[src/rtl/readout_sequencer.sv]
// Queues host READOUT commands, holds each until the enabled tile FIFOs can
// cover its length, issues it to the result arbiter and returns a tagged status.
//
// state  | meaning
// IDLE   | waiting for a queued command; pops the head into the working regs
// CHECK  | validating the command and waiting for enough tile data
// ISSUE  | one-cycle readout_en pulse to the arbiter
// WAIT   | waiting for the arbiter done strobe (cannot be cancelled)
// RESP   | response held valid until the host accepts it
module readout_sequencer #(
    parameter int NUM_TILES      = 2,
    parameter int CMD_DEPTH      = 4,
    parameter int TIMEOUT_CYCLES = 4096
) (
    input  logic                           i_clk,
    input  logic                           i_reset_n,
    input  logic                           i_cmd_valid,
    output logic                           o_cmd_ready,
    input  logic [7:0]                     i_cmd_start_col,
    input  logic [31:0]                    i_cmd_rd_len,
    input  logic [7:0]                     i_cmd_tag,
    input  logic                           i_abort,
    input  logic [23:0]                    i_mc_tile_en,
    input  logic [9*NUM_TILES-1:0]         i_tile_fifo_count,
    output logic                           o_readout_en,
    output logic [7:0]                     o_readout_start_col,
    output logic [31:0]                    o_readout_rd_len,
    input  logic                           i_readout_done,
    output logic                           o_rsp_valid,
    input  logic                           i_rsp_ready,
    output logic [7:0]                     o_rsp_tag,
    output logic [1:0]                     o_rsp_status,
    output logic                           o_busy,
    output logic [$clog2(CMD_DEPTH):0]     o_queue_count
);

    localparam int PTR_W = $clog2(CMD_DEPTH);
    localparam int CNT_W = PTR_W + 1;
    localparam int TMR_W = (TIMEOUT_CYCLES > 1) ? $clog2(TIMEOUT_CYCLES) : 1;

    localparam logic [1:0] RSP_OK      = 2'd0;
    localparam logic [1:0] RSP_REJECT  = 2'd1;
    localparam logic [1:0] RSP_TIMEOUT = 2'd2;
    localparam logic [1:0] RSP_ABORT   = 2'd3;

    typedef enum logic [2:0] {
        ST_IDLE,
        ST_CHECK,
        ST_ISSUE,
        ST_WAIT,
        ST_RESP
    } state_t;

    state_t             state_q, state_d;
    logic [PTR_W-1:0]   wr_ptr_q, wr_ptr_d;
    logic [PTR_W-1:0]   rd_ptr_q, rd_ptr_d;
    logic [CNT_W-1:0]   count_q, count_d;
    logic [7:0]         col_q, col_d;
    logic [31:0]        len_q, len_d;
    logic [7:0]         tag_q, tag_d;
    logic [TMR_W-1:0]   timer_q, timer_d;
    logic [7:0]         ro_col_q, ro_col_d;
    logic [31:0]        ro_len_q, ro_len_d;
    logic [7:0]         rsp_tag_q, rsp_tag_d;
    logic [1:0]         rsp_status_q, rsp_status_d;

    logic [7:0]         mem_col_q [CMD_DEPTH];
    logic [31:0]        mem_len_q [CMD_DEPTH];
    logic [7:0]         mem_tag_q [CMD_DEPTH];

    logic               push;
    logic               pop;
    logic [12:0]        avail;
    logic               full_tile;
    logic               col_en;
    logic               reject;
    logic               launch;

    assign o_cmd_ready = i_reset_n && (count_q < CNT_W'(CMD_DEPTH)) && !i_abort;
    assign push        = i_cmd_valid && o_cmd_ready;
    assign pop         = (state_q == ST_IDLE) && (count_q != '0) && !i_abort;

    // Only tiles below NUM_TILES contribute; higher enable bits are don't-care.
    always_comb begin
        avail     = '0;
        full_tile = 1'b0;
        col_en    = 1'b0;
        for (int i = 0; i < NUM_TILES; i++) begin
            if (i_mc_tile_en[i]) begin
                avail = avail + 13'(i_tile_fifo_count[i*9 +: 9]);
                if (i_tile_fifo_count[i*9 +: 9] == 9'd256) begin
                    full_tile = 1'b1;
                end
            end
        end
        for (int i = 0; i < 24; i++) begin
            if ((i < NUM_TILES) && (col_q == 8'(i))) begin
                col_en = i_mc_tile_en[i];
            end
        end
    end

    assign reject = (len_q == '0) || (col_q >= 8'(NUM_TILES)) || !col_en;
    assign launch = ({19'b0, avail} >= len_q) || full_tile;

    always_comb begin
        state_d      = state_q;
        wr_ptr_d     = wr_ptr_q;
        rd_ptr_d     = rd_ptr_q;
        count_d      = count_q;
        col_d        = col_q;
        len_d        = len_q;
        tag_d        = tag_q;
        timer_d      = timer_q;
        ro_col_d     = ro_col_q;
        ro_len_d     = ro_len_q;
        rsp_tag_d    = rsp_tag_q;
        rsp_status_d = rsp_status_q;

        if (i_abort) begin
            wr_ptr_d = '0;
            rd_ptr_d = '0;
            count_d  = '0;
        end else begin
            if (push) wr_ptr_d = wr_ptr_q + 1'b1;
            if (pop)  rd_ptr_d = rd_ptr_q + 1'b1;
            case ({push, pop})
                2'b10:   count_d = count_q + 1'b1;
                2'b01:   count_d = count_q - 1'b1;
                default: count_d = count_q;
            endcase
        end

        case (state_q)
            ST_IDLE: begin
                if (pop) begin
                    col_d   = mem_col_q[rd_ptr_q];
                    len_d   = mem_len_q[rd_ptr_q];
                    tag_d   = mem_tag_q[rd_ptr_q];
                    timer_d = TMR_W'(TIMEOUT_CYCLES - 1);
                    state_d = ST_CHECK;
                end
            end
            ST_CHECK: begin
                if (i_abort) begin
                    rsp_tag_d    = tag_q;
                    rsp_status_d = RSP_ABORT;
                    state_d      = ST_RESP;
                end else if (reject) begin
                    rsp_tag_d    = tag_q;
                    rsp_status_d = RSP_REJECT;
                    state_d      = ST_RESP;
                end else if (launch) begin
                    ro_col_d = col_q;
                    ro_len_d = len_q;
                    state_d  = ST_ISSUE;
                end else if (timer_q == '0) begin
                    rsp_tag_d    = tag_q;
                    rsp_status_d = RSP_TIMEOUT;
                    state_d      = ST_RESP;
                end else begin
                    timer_d = timer_q - 1'b1;
                end
            end
            ST_ISSUE: begin
                state_d = ST_WAIT;
            end
            ST_WAIT: begin
                if (i_readout_done) begin
                    rsp_tag_d    = tag_q;
                    rsp_status_d = RSP_OK;
                    state_d      = ST_RESP;
                end
            end
            ST_RESP: begin
                if (i_rsp_ready) state_d = ST_IDLE;
            end
            default: begin
                state_d = ST_IDLE;
            end
        endcase
    end

    always_ff @(posedge i_clk or negedge i_reset_n) begin
        if (!i_reset_n) begin
            state_q      <= ST_IDLE;
            wr_ptr_q     <= '0;
            rd_ptr_q     <= '0;
            count_q      <= '0;
            col_q        <= '0;
            len_q        <= '0;
            tag_q        <= '0;
            timer_q      <= '0;
            ro_col_q     <= '0;
            ro_len_q     <= '0;
            rsp_tag_q    <= '0;
            rsp_status_q <= '0;
            for (int i = 0; i < CMD_DEPTH; i++) begin
                mem_col_q[i] <= '0;
                mem_len_q[i] <= '0;
                mem_tag_q[i] <= '0;
            end
        end else begin
            state_q      <= state_d;
            wr_ptr_q     <= wr_ptr_d;
            rd_ptr_q     <= rd_ptr_d;
            count_q      <= count_d;
            col_q        <= col_d;
            len_q        <= len_d;
            tag_q        <= tag_d;
            timer_q      <= timer_d;
            ro_col_q     <= ro_col_d;
            ro_len_q     <= ro_len_d;
            rsp_tag_q    <= rsp_tag_d;
            rsp_status_q <= rsp_status_d;
            if (push) begin
                mem_col_q[wr_ptr_q] <= i_cmd_start_col;
                mem_len_q[wr_ptr_q] <= i_cmd_rd_len;
                mem_tag_q[wr_ptr_q] <= i_cmd_tag;
            end
        end
    end

    assign o_readout_en        = (state_q == ST_ISSUE);
    assign o_readout_start_col = ro_col_q;
    assign o_readout_rd_len    = ro_len_q;
    assign o_rsp_valid         = (state_q == ST_RESP);
    assign o_rsp_tag           = rsp_tag_q;
    assign o_rsp_status        = rsp_status_q;
    assign o_busy              = (state_q != ST_IDLE);
    assign o_queue_count       = count_q;

endmodule
[config.mk]
export PLATFORM = ihp-sg13g2
export DESIGN_NAME = readout_sequencer
export DESIGN_NICKNAME = d
export VERILOG_FILES = /design/src/rtl/readout_sequencer.sv
export SDC_FILE = /design/constraint.sdc
export NUM_CORES = 1
export LEC_CHECK = 0
export BUFFER_PORTS_ARGS = -buffer_cell sg13g2_buf_4
export CAP_MARGIN = 5
export CORE_UTILIZATION = 50
export DETAILED_ROUTE_END_ITERATION = 10
export PLACE_DENSITY = 0.7
export SLEW_MARGIN = 20
export SYNTH_ARGS = -nofsm -noshare
export SYNTH_HDL_FRONTEND = slang
export SYNTH_SLANG_ARGS = --single-unit
[constraint.sdc]
create_clock -name i_clk -period 2.7 [get_ports i_clk]
set_clock_uncertainty 0.05 [all_clocks]
set_input_delay 0.405 -clock i_clk [delete_from_list [all_inputs] [get_ports i_clk]]
set_output_delay 0.405 -clock i_clk [all_outputs]
set_load 0.1 [all_outputs]
# [Word-level counts from Yosys, hierarchy flattened]
# Cells that the tools add are included.
[word_totals] reg_bits=312 latchBits=0 ramBits=0 rom_bits=0 input_bits=96 elab_cells=142 mem_count=0
[op_classes] add_sub_neg=6 n_mul=0 div=0 order_cmp=6 n_eq_ne=19 shift=0 mux=56 bitwise_logic=4 reduce_logical=27
[op_table] op="$bwmux W128" n=1
[op_table] op="$mux W32" n=3
[op_table] op="$mux W8" n=10
[op_table] op="$bmux W32 S2" n=1
[op_table] op="$bwmux W32" n=2
[op_table] op="$demux W32 S2" n=1
[op_table] op="$mux W12" n=5
[op_table] op="$bmux W8 S2" n=2
[op_table] op="$ge A13 B32 Y1" n=1
[op_table] op="$logic_not A32 Y1" n=1
[op_table] op="$mux W3" n=8
[op_table] op="$pmux W12 S2" n=1
[op_table] op="$eq A9 B9 Y1 const B" n=2
[op_table] op="$mux W2" n=9
[op_table] op="$demux W8 S2" n=1
[op_table] op="$pmux W8 S2" n=1
[op_table] op="$pmux W3 S5" n=1
[op_table] op="$add A13 B9 Y13" n=1
[op_table] op="$mux W13" n=1
[op_table] op="$logic_not A12 Y1" n=1
[op_table] op="$ne A2 B2 Y1 const B" n=6
[op_table] op="$reduce_and A4 Y1" n=3
[op_table] op="$sub A12 B1 Y12 const B" n=1
[op_table] op="$mux W9" n=1
[op_table] op="30 further kinds" n=54

# [Longest topological paths before layout]
# Gate-level depths: netlist (run 1).
[depth] depth_word=10 ltp_mapped=16

# [Worst setup path before layout (run 1)]
# No wires, ideal clock.
[synth_path] kind="register to register" from="register count_q[2] (netlist: o_queue_count[2])" to="register mem_col_q[24] in the netlist's numbering" setup_ns=0.122 t_arrival_ns=2.737 setup_slack_ns=-0.208 stages_incl_launch_ff=7 synth_period_minus_slack_ns=2.908 path_cell_list="dfrbpq_1 -> nor3_1 -> nand2_1 -> nor3_1 -> buf_1 -> buf_1 -> mux2_1"
[synth_via] elab_chain_len=4
[synth_lines] element="start, declared" line="57" source="logic [CNT_W-1:0] count_q, count_d;"
[synth_lines] element="start signal, assigned" line="207" source="count_q <= count_d;"
[synth_lines] element="$lt A3 B3 Y1" line="79" source="assign o_cmd_ready = i_reset_n && (count_q < CNT_W'(CMD_DEPTH)) && !i_abort;"
[synth_lines] element="$logic_and A1 B1 Y1 (2 in series)" line="79"
[synth_lines] element="named net o_cmd_ready" line="18" source="output logic o_cmd_ready,"
[synth_lines] element="$logic_and A1 B1 Y1" line="80" source="assign push = i_cmd_valid && o_cmd_ready;"
[synth_lines] element="end signal, assigned by index" line="217" source="mem_col_q[wr_ptr_q] <= i_cmd_start_col;"
[synth_lines] element="end, declared" line="67" source="logic [7:0] mem_col_q [CMD_DEPTH];"
# The timed path passes the listed nets, and every way through them passes these cells.
# A chain may end at the register's enable or synchronous reset.

# [Worst setup path after layout (run 1)]
[layout_path] from="register len_q[10]" to="register ro_len_q[31] (netlist: o_readout_rd_len[31])"
[layout_via] elab_chain_len=5 word_cells_on_any_way=7
[layout_lines] element="start, declared" line="59" source="logic [31:0] len_q, len_d;"
[layout_lines] element="start signal, assigned" line="209" source="len_q <= len_d;"
[layout_lines] element="parallel branches: the longest is 4 deep, another holds $ge A13 B32 Y1"
[layout_lines] element="$reduce_and A4 Y1 (no line) *"
[layout_lines] element="end signal, assigned" line="213" source="ro_len_q <= ro_len_d;"
[layout_lines] element="end, declared" line="63" source="logic [31:0] ro_len_q, ro_len_d;"
# Every way passes the cells marked *.

==> results of run 1 <==
## synth_stat cells (4+ instances only)
cell,number
xnor2_1,6
buf_16,5
a221oi_1,10
a21oi_1,16
nand3b_1,6
nor2b_1,10
and2_1,25
nand2_1,41
mux4_1,48
a21o_1,14
nor3_1,16
nor4_1,13
dfrbpq_1,312
and3_1,6
a22oi_1,10
buf_2,7
or2_1,4
nand2b_1,10
nor2_1,36
nand4_1,11
buf_4,7
nand3_1,25
o21ai_1,49
mux2_1,290
xor2_1,4
a21oi_2,4
buf_1,56
buf_8,13
inv_1,21
## layer usage
metal,up-vias,global-route usage,wire length (um)
Metal5,-,0,0
Metal1,4751,-,-
Metal2,4076,0.2055,24530
Metal4,0,0.0002400,436
Metal3,86,0.1362,20410
## area by class of cell
class | count | area, um^2
Fill cell | 2578 | 22540
Sequential cell | 312 | 15280
Multi-Input combinational cell | 675 | 10430
Timing Repair Buffer | 273 | 2952
Clock buffer | 49 | 2027
Inverter | 21 | 114.3
## flip-flops by register name, summed over array words and instances, names as in the netlist
register / cells
col_q: 8
len_q: 32
mem_col_q: 32
mem_len_q: 128
mem_tag_q: 32
o_queue_count: 3
o_readout_rd_len: 32
o_readout_start_col: 8
o_rsp_status: 2
o_rsp_tag: 8
rd_ptr_q: 2
state_q: 3
tag_q: 8
timer_q: 12
wr_ptr_q: 2
## worst max-delay path, cell delays in order (launching register included)
cell	delay (ns)
dfrbpq_1	0.20
nor4_1	0.25
nand4_1	0.17
nor4_2	0.30
nand4_1	0.18
or3_1	0.16
and4_2	0.11
a221oi_1	0.09
o21ai_1	0.10
and2_1	0.11
nand2b_2	0.23
buf_2	0.20
mux2_2	0.16
## final timing paths
| kind | from | end | cells after the start |
|---|---|---|---|
| worst max-delay path | len_q[10]$_DFFE_PN0P_ | o_readout_rd_len[31]$_DFFE_PN0P_ | 12 |
| worst min-delay path | o_readout_start_col[4]$_DFFE_PN0P_ | o_readout_start_col[4]$_DFFE_PN0P_ | 1 |
| worst max register to register | len_q[10]$_DFFE_PN0P_ | o_readout_rd_len[31]$_DFFE_PN0P_ | 12 |
| worst min register to register | o_readout_start_col[4]$_DFFE_PN0P_ | o_readout_start_col[4]$_DFFE_PN0P_ | 1 |
| max in group asynchronous | i_reset_n | mem_col_q[23]$_DFFE_PN0P_ | 7 |
| min in group asynchronous | i_reset_n | len_q[12]$_DFFE_PN0P_ | 1 |
## power by group through the flow
stage	combinational [mW]	sequential (mW)	clock (mW)
6_report	2.46	7.91	3.67
5_1_grt	2.65	8.00	3.86
4_1_cts	2.49	7.92	3.70
3_5_place_dp	2.48	7.97	0
3_3_place_gp	2.45	7.95	0
2_1_floorplan	1.67	8.08	0
## per-stage QoR
stage / total power, mW / cell area (um^2) / instances
2_1_floorplan: 9.755 / 26930 / 1096
3_3_place_gp: 10.40 / 28780 / 1281
3_5_place_dp: 10.44 / 28780 / 1281
4_1_cts: 14.10 / 30810 / 1330
5_1_grt: 14.51 / 30810 / 1330
6_report: 14.04 / 30810 / 1330
## cell families (layout without fill, tap and decap cells)
group,after synthesis,in the layout,synth area share
simple gates,220,220,0.07547
xor+xnor,10,10,0.005391
flops,312,312,0.5677
compound gates,104,104,0.04062
mux,341,341,0.2656
buf+inv,109,343,0.04528
==> flow_summary.json, run 1 <==
{
  "status": "finished clean",
  "initial_core_util": 0.5047,
  "antenna_found_initial": 0,
  "cts_setup_buffers": 0,
  "yosysTopAreaCellShare": 0.5677,
  "floorplan.die.width_um": 267.1,
  "cts_resized": 0,
  "diodes": 0,
  "grt_overflow": 0,
  "critical_path_peak_fanout": 8,
  "layout_commonest_cell": "dfrbpq_1",
  "design.die.area_um2": 71320,
  "pin_count_of_the_biggest_net_entering_global_routing": 9,
  "detail-route-antenna-nets": 0,
  "buffer_ports.inserted": 130,
  "cap_viol_max_count": 0,
  "clock_tree.root_cell": "buf_8",
  "pwr-share-comb": 0.175,
  "initialDrtViolationCount": 456,
  "worstPathArrival_ns": 2.57,
  "cts_htree_levels": 3,
  "drt_first_pass_iters": 4,
  "setup_viol_count_final": 0,
  "clock-sinks": 312,
  "timing.slew.headroom": 0.8418,
  "fin_worst_hold_slack_ns": 0.2227,
  "total_routing_resource_utilization_after_global_routing": 0.08378,
  "final_weighted_congestion_in_routability_driven_placement": 0.4819,
  "fin_util": 0.5775,
  "tritoncts": "built",
  "drt_drc_violations_left": 0,
  "worst_slew_pin_tran_ns": 0.3967,
  "max_freq_mhz": 409.9,
  "min-delay-path-class": "register to register",
  "routedWlPerCell_um": 34.12,
  "r2r_setup_slack_ns": 0.26,
  "num_vias": 8913,
  "layout.nets": 1427,
  "timing.setup.critical_path_class": "register to register",
  "drt_wl_total_um": 45380,
  "tritoncts.num_buffers": 48,
  "power.switching_mw": 2.859,
  "dpl.hpwl_um": 34580,
  "totalNegativeSetupSlack_ns": 0,
  "synth_ff_type": "dfrbpq_1",
  "slew_violations": 0,
  "worst_vdd_drop_uv": 4596,
  "power_frac_clock": 0.262,
  "minimum_clock_period_after_layout_ns": 2.440,
  "pre_cts_slack_ns": 0.06220,
  "rsz0062_at_grt": "false",
  "finalCritPeriodShare": 0.9035,
  "highest_count_cells_in_the_layout_ignoring_fill_and_taps": "dfrbpq_1, mux2_1, buf_4, buf_1, o21ai_1",
  "grt_pass1_wl_um": 71730,
  "power_density_nw_per_um2": 455.7,
  "ys.warnings.count": 1,
  "placeableCoreArea_um2": 53350,
  "switching_share": 0.2036,
  "postSynthRegisterBits": 312,
  "required_ns": 2.83,
  "die_h_um": 267.1,
  "ios": 153,
  "report.final.hold_viol_count": 0,
  "synth.top_cells.by_area": "dfrbpq_1, mux2_1, mux4_1, o21ai_1, buf_1",
  "syn_area_per_cell_um2": 24.57,
  "internal_power_mw": 11.18,
  "power.leakage_nw": 1650,
  "clkTransAtPathRegs_ns": 0.03,
  "timing.critical_path.to_type": "register",
  "cts_max_path_buffers": 3,
  "hold_buffers": 0,
  "row_count": 61,
  "mapped_cell_area_um2": 26930,
  "drive_gt1_frac": 0.1586,
  "max_fanout_violation_count": 0,
  "tapCellCount": 0,
  "power_frac_seq": 0.563,
  "routed_via_density": 6.702,
  "postSynthNetCount": 1192,
  "number_of_instances_in_the_synthesized_netlist": 1096,
  "synthToLayoutAreaGrowth_pct": 14.41,
  "post-synth-top-area-cell": "dfrbpq_1",
  "vias_in_the_first_global_route": 9940,
  "synth-seq-area-share": 0.5677,
  "clk_latency_ns": 0.31,
  "synthDistinctLibCells": 40,
  "cp-start-kind": "register",
  "finalWorstSetupSlack_ns": 0.2604
}
No activity file was read; power rests on OpenSTA's default activity.
==> run 2: changes to the inputs <==
- RECOVER_POWER: not set -> 50
==> flow_summary.json, run 2 (same netlist as run 1, synthesis figures left out) <==
{
  "grt_use_metal3": 0.1362,
  "setup_viol_count_final": 0,
  "global_route.peak_usage_layer": "Metal2",
  "wl_metal2_um": 24620,
  "synthToLayoutAreaGrowth_pct": 12.84,
  "timing.reg2reg.worst_path_depth": 12,
  "max_flop_register": "mem_len_q",
  "highest_count_cells_in_the_layout_ignoring_fill_and_taps": "dfrbpq_1, mux2_1, buf_1",
  "globalRoutemetal2Util": 0.2055,
  "critical_path_buf_inv_count": 1,
  "worst_slew_pin_tran_ns": 0.4558,
  "critical_path_peak_fanout": 8,
  "cap_viol_max_count": 0,
  "totalNegativeSetupSlack_ns": 0,
  "cts_setup_buffers": 0,
  "tritoncts.num_buffers": 48,
  "required_ns": 2.83,
  "row_count": 61,
  "timing.setup.critical_path_class": "register to register",
  "initial_core_util": 0.5047,
  "minimum_clock_period_after_layout_ns": 2.415,
  "cp-start-kind": "register",
  "worstPathArrival_ns": 2.55,
  "final_weighted_congestion_in_routability_driven_placement": 0.4819,
  "finalCritPeriodShare": 0.8943,
  "num_vias": 8905,
  "timing.critical_path.to_type": "register",
  "min-delay-path-class": "register to register",
  "drt_first_pass_iters": 4,
  "ios": 153,
  "worst_vdd_drop_uv": 4575,
  "critical_path_cell_count": 12,
  "clk_latency_ns": 0.30,
  "slew_violations": 0,
  "status": "finished clean",
  "rsz0062_at_grt": "false",
  "power.leakage_nw": 1660,
  "wl_metal3_um": 20360,
  "largest_reg_flops": 128,
  "report.final.hold_viol_count": 0,
  "critical_path.most_common_cell": "nand4_1",
  "power_density_nw_per_um2": 459.5,
  "routed_via_density": 6.695,
  "grt_pass1_wl_um": 71730,
  "max_freq_mhz": 414.1,
  "timing.slew.headroom": 0.8182,
  "dpl.hpwl_um": 34580,
  "hold_buffers": 0,
  "clkTransAtPathRegs_ns": 0.03,
  "placeableCoreArea_um2": 53350,
  "cpLargestDelayFamily": "simple AND/OR/NAND/NOR gates",
  "drive_gt1_frac": 0.1135,
  "antenna_found_initial": 0,
  "diodes": 0,
  "die_h_um": 267.1,
  "drt_drc_violations_left": 0,
  "cells_along_the_critical_path": "nor4_1 -> nand4_1 -> nor4_2 -> nand4_1 -> or3_1 -> and4_2 -> a221oi_1 -> o21ai_1 -> and2_1 -> nand2b_2 -> buf_2 -> mux2_2",
  "clock_tree.root_cell": "buf_8",
  "metal4_length_um": 413,
  "buffer_ports.inserted": 130,
  "cts_htree_levels": 3,
  "cts_max_path_buffers": 3,
  "pin_count_of_the_biggest_net_entering_global_routing": 9,
  "detail-route-antenna-nets": 0,
  "vias_in_the_first_global_route": 9940,
  "design.die.area_um2": 71320,
  "grt.metal4_usage": 0.0002400,
  "holdPathStages": 1,
  "layout_commonest_cell": "dfrbpq_1",
  "grt_overflow": 0,
  "crit_path_top_delay_cell": "nor4_2",
  "layout.nets": 1427,
  "clock-sinks": 312,
  "tritoncts": "built",
  "post_layout_power_mw": 13.96,
  "cts_resized": 0,
  "max_fanout_violation_count": 0,
  "nFillCells": 2622,
  "floorplan.die.width_um": 267.1,
  "total_routing_resource_utilization_after_global_routing": 0.08378,
  "initialDrtViolationCount": 478,
  "r2r_setup_slack_ns": 0.29,
  "drt_wl_total_um": 45390,
  "cp_slowest_stage_delay_ns": 0.29,
  "tapCellCount": 0,
  "routedWlPerCell_um": 34.13
}
==> run 2: cell count changes in the layout (fill, tap and decap cells not counted) <==
cell	delta
buf_2	-2
nor3_2	-1
nor3_1	+1
buf_1	+59
buf_4	-57
==> run 2: power breakdown <==
part | switching, mW | total [mW] | internal [mW]
Combinational | 1.15 | 2.39 | 1.24
Clock | 1.28 | 3.67 | 2.39
Sequential | 0.418 | 7.90 | 7.48
==> run 2: final cells by class <==
cell class,count,area (um^2),share of cell area
multi-input cells,675,10420,0.3430
inverters,21,114.3,0.003762
clock buffers,49,2027,0.06671
repair buffers,273,2535,0.08343
flip-flops and latches,312,15280,0.5031
==> run 2: metal layers <==
metal / vias up / part of all wire
Metal1: 4749 / -
Metal2: 4081 / 0.54
Metal3: 75 / 0.45
Metal4: 0 / 0.0091
Metal5: - / 0
==> run 2: worst paths after layout <==
path,startpoint,to
setup / recovery,len_q[28]$_DFFE_PN0P_,o_readout_rd_len[31]$_DFFE_PN0P_
max in group asynchronous,i_reset_n,mem_col_q[23]$_DFFE_PN0P_
min in group asynchronous,i_reset_n,len_q[12]$_DFFE_PN0P_
setup reg to reg,len_q[28]$_DFFE_PN0P_,o_readout_rd_len[31]$_DFFE_PN0P_
hold / removal,o_readout_start_col[5]$_DFFE_PN0P_,o_readout_start_col[5]$_DFFE_PN0P_
hold reg to reg,o_readout_start_col[5]$_DFFE_PN0P_,o_readout_start_col[5]$_DFFE_PN0P_
==> run 2: worst register-to-register path: stages (launching register included) <==
cell and delay (ns):
dfrbpq_1 0.19, nor4_1 0.25, nand4_1 0.18, nor4_2 0.29, nand4_1 0.18, or3_1 0.16, and4_2 0.11, a221oi_1 0.09
o21ai_1 0.10, and2_1 0.11, nand2b_2 0.23, buf_2 0.20, mux2_2 0.16
==> run 2: metrics by stage <==
step	area, um^2	hold slack [ns]	utilization	std cells	setup slack [ns]
after CTS	30810	0.2033	0.5775	1330	0.2330
after global placement	28780	0.2165	0.5395	1281	0.09697
after detailed placement	28780	0.2192	0.5395	1281	0.06220
after global routing	30380	0.2021	0.5695	1330	0.04671
final	30380	0.2169	0.5695	1330	0.2854
after floorplan	26930	0.2073	-	1096	0.3439
==> run 3: changes to the inputs <==
- CORE_UTILIZATION: 50 -> 59
- PLACE_DENSITY: 0.7 -> 0.81
==> flow_summary.json, run 3 (same netlist as run 1, synthesis figures left out) <==
{
  "power.leakage_nw": 1157,
  "pre_cts_slack_ns": 0.03937,
  "cts_setup_buffers": 0,
  "total_routing_resource_utilization_after_global_routing": 0.09457,
  "cp-start-kind": "register",
  "design.die.area_um2": 61810,
  "drt_wl_total_um": 44270,
  "vias_in_the_first_global_route": 9714,
  "max_fanout_violation_count": 0,
  "finalCritPeriodShare": 0.8855,
  "worstPathArrival_ns": 2.52,
  "nFillCells": 1923,
  "max_flop_register": "mem_len_q",
  "detail-route-antenna-nets": 0,
  "power_density_nw_per_um2": 458.8,
  "max_freq_mhz": 418.3,
  "ios": 153,
  "hold_buffers": 0,
  "die_h_um": 248.6,
  "drive_gt1_frac": 0.1140,
  "synthToLayoutAreaGrowth_pct": 12.98,
  "slew_violations": 0,
  "tritoncts.num_buffers": 48,
  "diodes": 0,
  "placeableCoreArea_um2": 45110,
  "num_vias": 9094,
  "grt_overflow": 0,
  "grt_pass1_wl_um": 69610,
  "cts_resized": 0,
  "initialDrtViolationCount": 447,
  "critical_path_peak_fanout": 8,
  "min-delay-path-class": "register to register",
  "drt_drc_violations_left": 0,
  "cap_viol_max_count": 0,
  "cts_max_path_buffers": 3,
  "required_ns": 2.83,
  "antenna_found_initial": 0,
  "buffer_ports.inserted": 130,
  "cts_htree_levels": 3,
  "fin_worst_hold_slack_ns": 0.2166,
  "minimum_clock_period_after_layout_ns": 2.391,
  "layout_commonest_cell": "dfrbpq_1",
  "totalNegativeSetupSlack_ns": 0,
  "clock_tree.root_cell": "buf_8",
  "largest_reg_flops": 128,
  "timing.setup.critical_path_class": "register to register",
  "rsz0062_at_grt": "false",
  "layout.nets": 1430,
  "setup_viol_count_final": 0,
  "finalWorstSetupSlack_ns": 0.3093,
  "highest_count_cells_in_the_layout_ignoring_fill_and_taps": "dfrbpq_1, mux2_1, buf_1",
  "drt_first_pass_iters": 4,
  "tritoncts": "built",
  "final_weighted_congestion_in_routability_driven_placement": 0.4748,
  "clkTransAtPathRegs_ns": 0.02,
  "worst_vdd_drop_uv": 11000,
  "worst_slew_pin_tran_ns": 0.5238,
  "status": "finished clean",
  "clk_latency_ns": 0.30,
  "floorplan.die.width_um": 248.6,
  "row_count": 56,
  "pin_count_of_the_biggest_net_entering_global_routing": 9,
  "routedWlPerCell_um": 33.21,
  "tapCellCount": 0,
  "clock-sinks": 312,
  "timing.slew.headroom": 0.7911,
  "report.final.hold_viol_count": 0,
  "initial_core_util": 0.5968,
  "routed_via_density": 6.822,
  "dpl.hpwl_um": 33520,
  "timing.critical_path.to_type": "register"
}
run 3: report_power, final:
| part | switching (mW) | internal (mW) |
|---|---|---|
| clock network | 1.26 | 2.39 |
| registers | 0.426 | 7.48 |
| logic | 1.16 | 1.24 |
| total | 2.84 | 11.1 |
run 3: per-stage QoR:
stage	power (mW)	cells	area (um^2)	utilization
6_report	13.96	1333	30420	0.6743
5_1_grt	14.41	1333	30420	0.6743
3_5_place_dp	10.44	1284	28820	0.6388
3_3_place_gp	10.37	1284	28820	0.6388
4_1_cts	14.08	1333	30840	0.6837
2_1_floorplan	9.755	1096	26930	-
run 3: layout make-up:
class / instances / area [um^2] / area share
flip-flops and latches: 312 / 15280 / 0.5024
repair buffers: 276 / 2573 / 0.08458
inverters: 21 / 114.3 / 0.003758
clock buffers: 49 / 2027 / 0.06662
multi-input cells: 675 / 10420 / 0.3426
run 3: worst max-delay path, cell delays in order (launching register included):
cell and delay (ns):
dfrbpq_1 0.19, nor4_1 0.27, nand4_1 0.18, nor4_2 0.29
buf_1 0.15, nand4_1 0.11, nand4_1 0.12, nor3_1 0.07
nor2b_1 0.09, a22oi_1 0.08, nand4_1 0.25, buf_2 0.23
mux2_1 0.17
run 3: path summary, 6_finish.rpt:
kind / start / end / slack, ns / cells after the start
min reg2reg: o_readout_start_col[6]$_DFFE_PN0P_ / o_readout_start_col[6]$_DFFE_PN0P_ / 0.22 / 1
min in group asynchronous: i_reset_n / o_readout_rd_len[15]$_DFFE_PN0P_ / 0.35 / 1
max in group asynchronous: i_reset_n / mem_tag_q[13]$_DFFE_PN0P_ / 0.89 / 7
min: o_readout_start_col[6]$_DFFE_PN0P_ / o_readout_start_col[6]$_DFFE_PN0P_ / 0.22 / 1
max: len_q[10]$_DFFE_PN0P_ / o_rsp_tag[7]$_DFFE_PN0P_ / 0.31 / 12
max reg2reg: len_q[10]$_DFFE_PN0P_ / o_rsp_tag[7]$_DFFE_PN0P_ / 0.31 / 12
run 3: per-layer routing:
layer	share of wire	wire, um	global-route usage
Metal5	0	0	0
Metal3	0.43	19230	0.1465
Metal2	0.55	24180	0.2411
Metal4	0.019	859	0.0002818
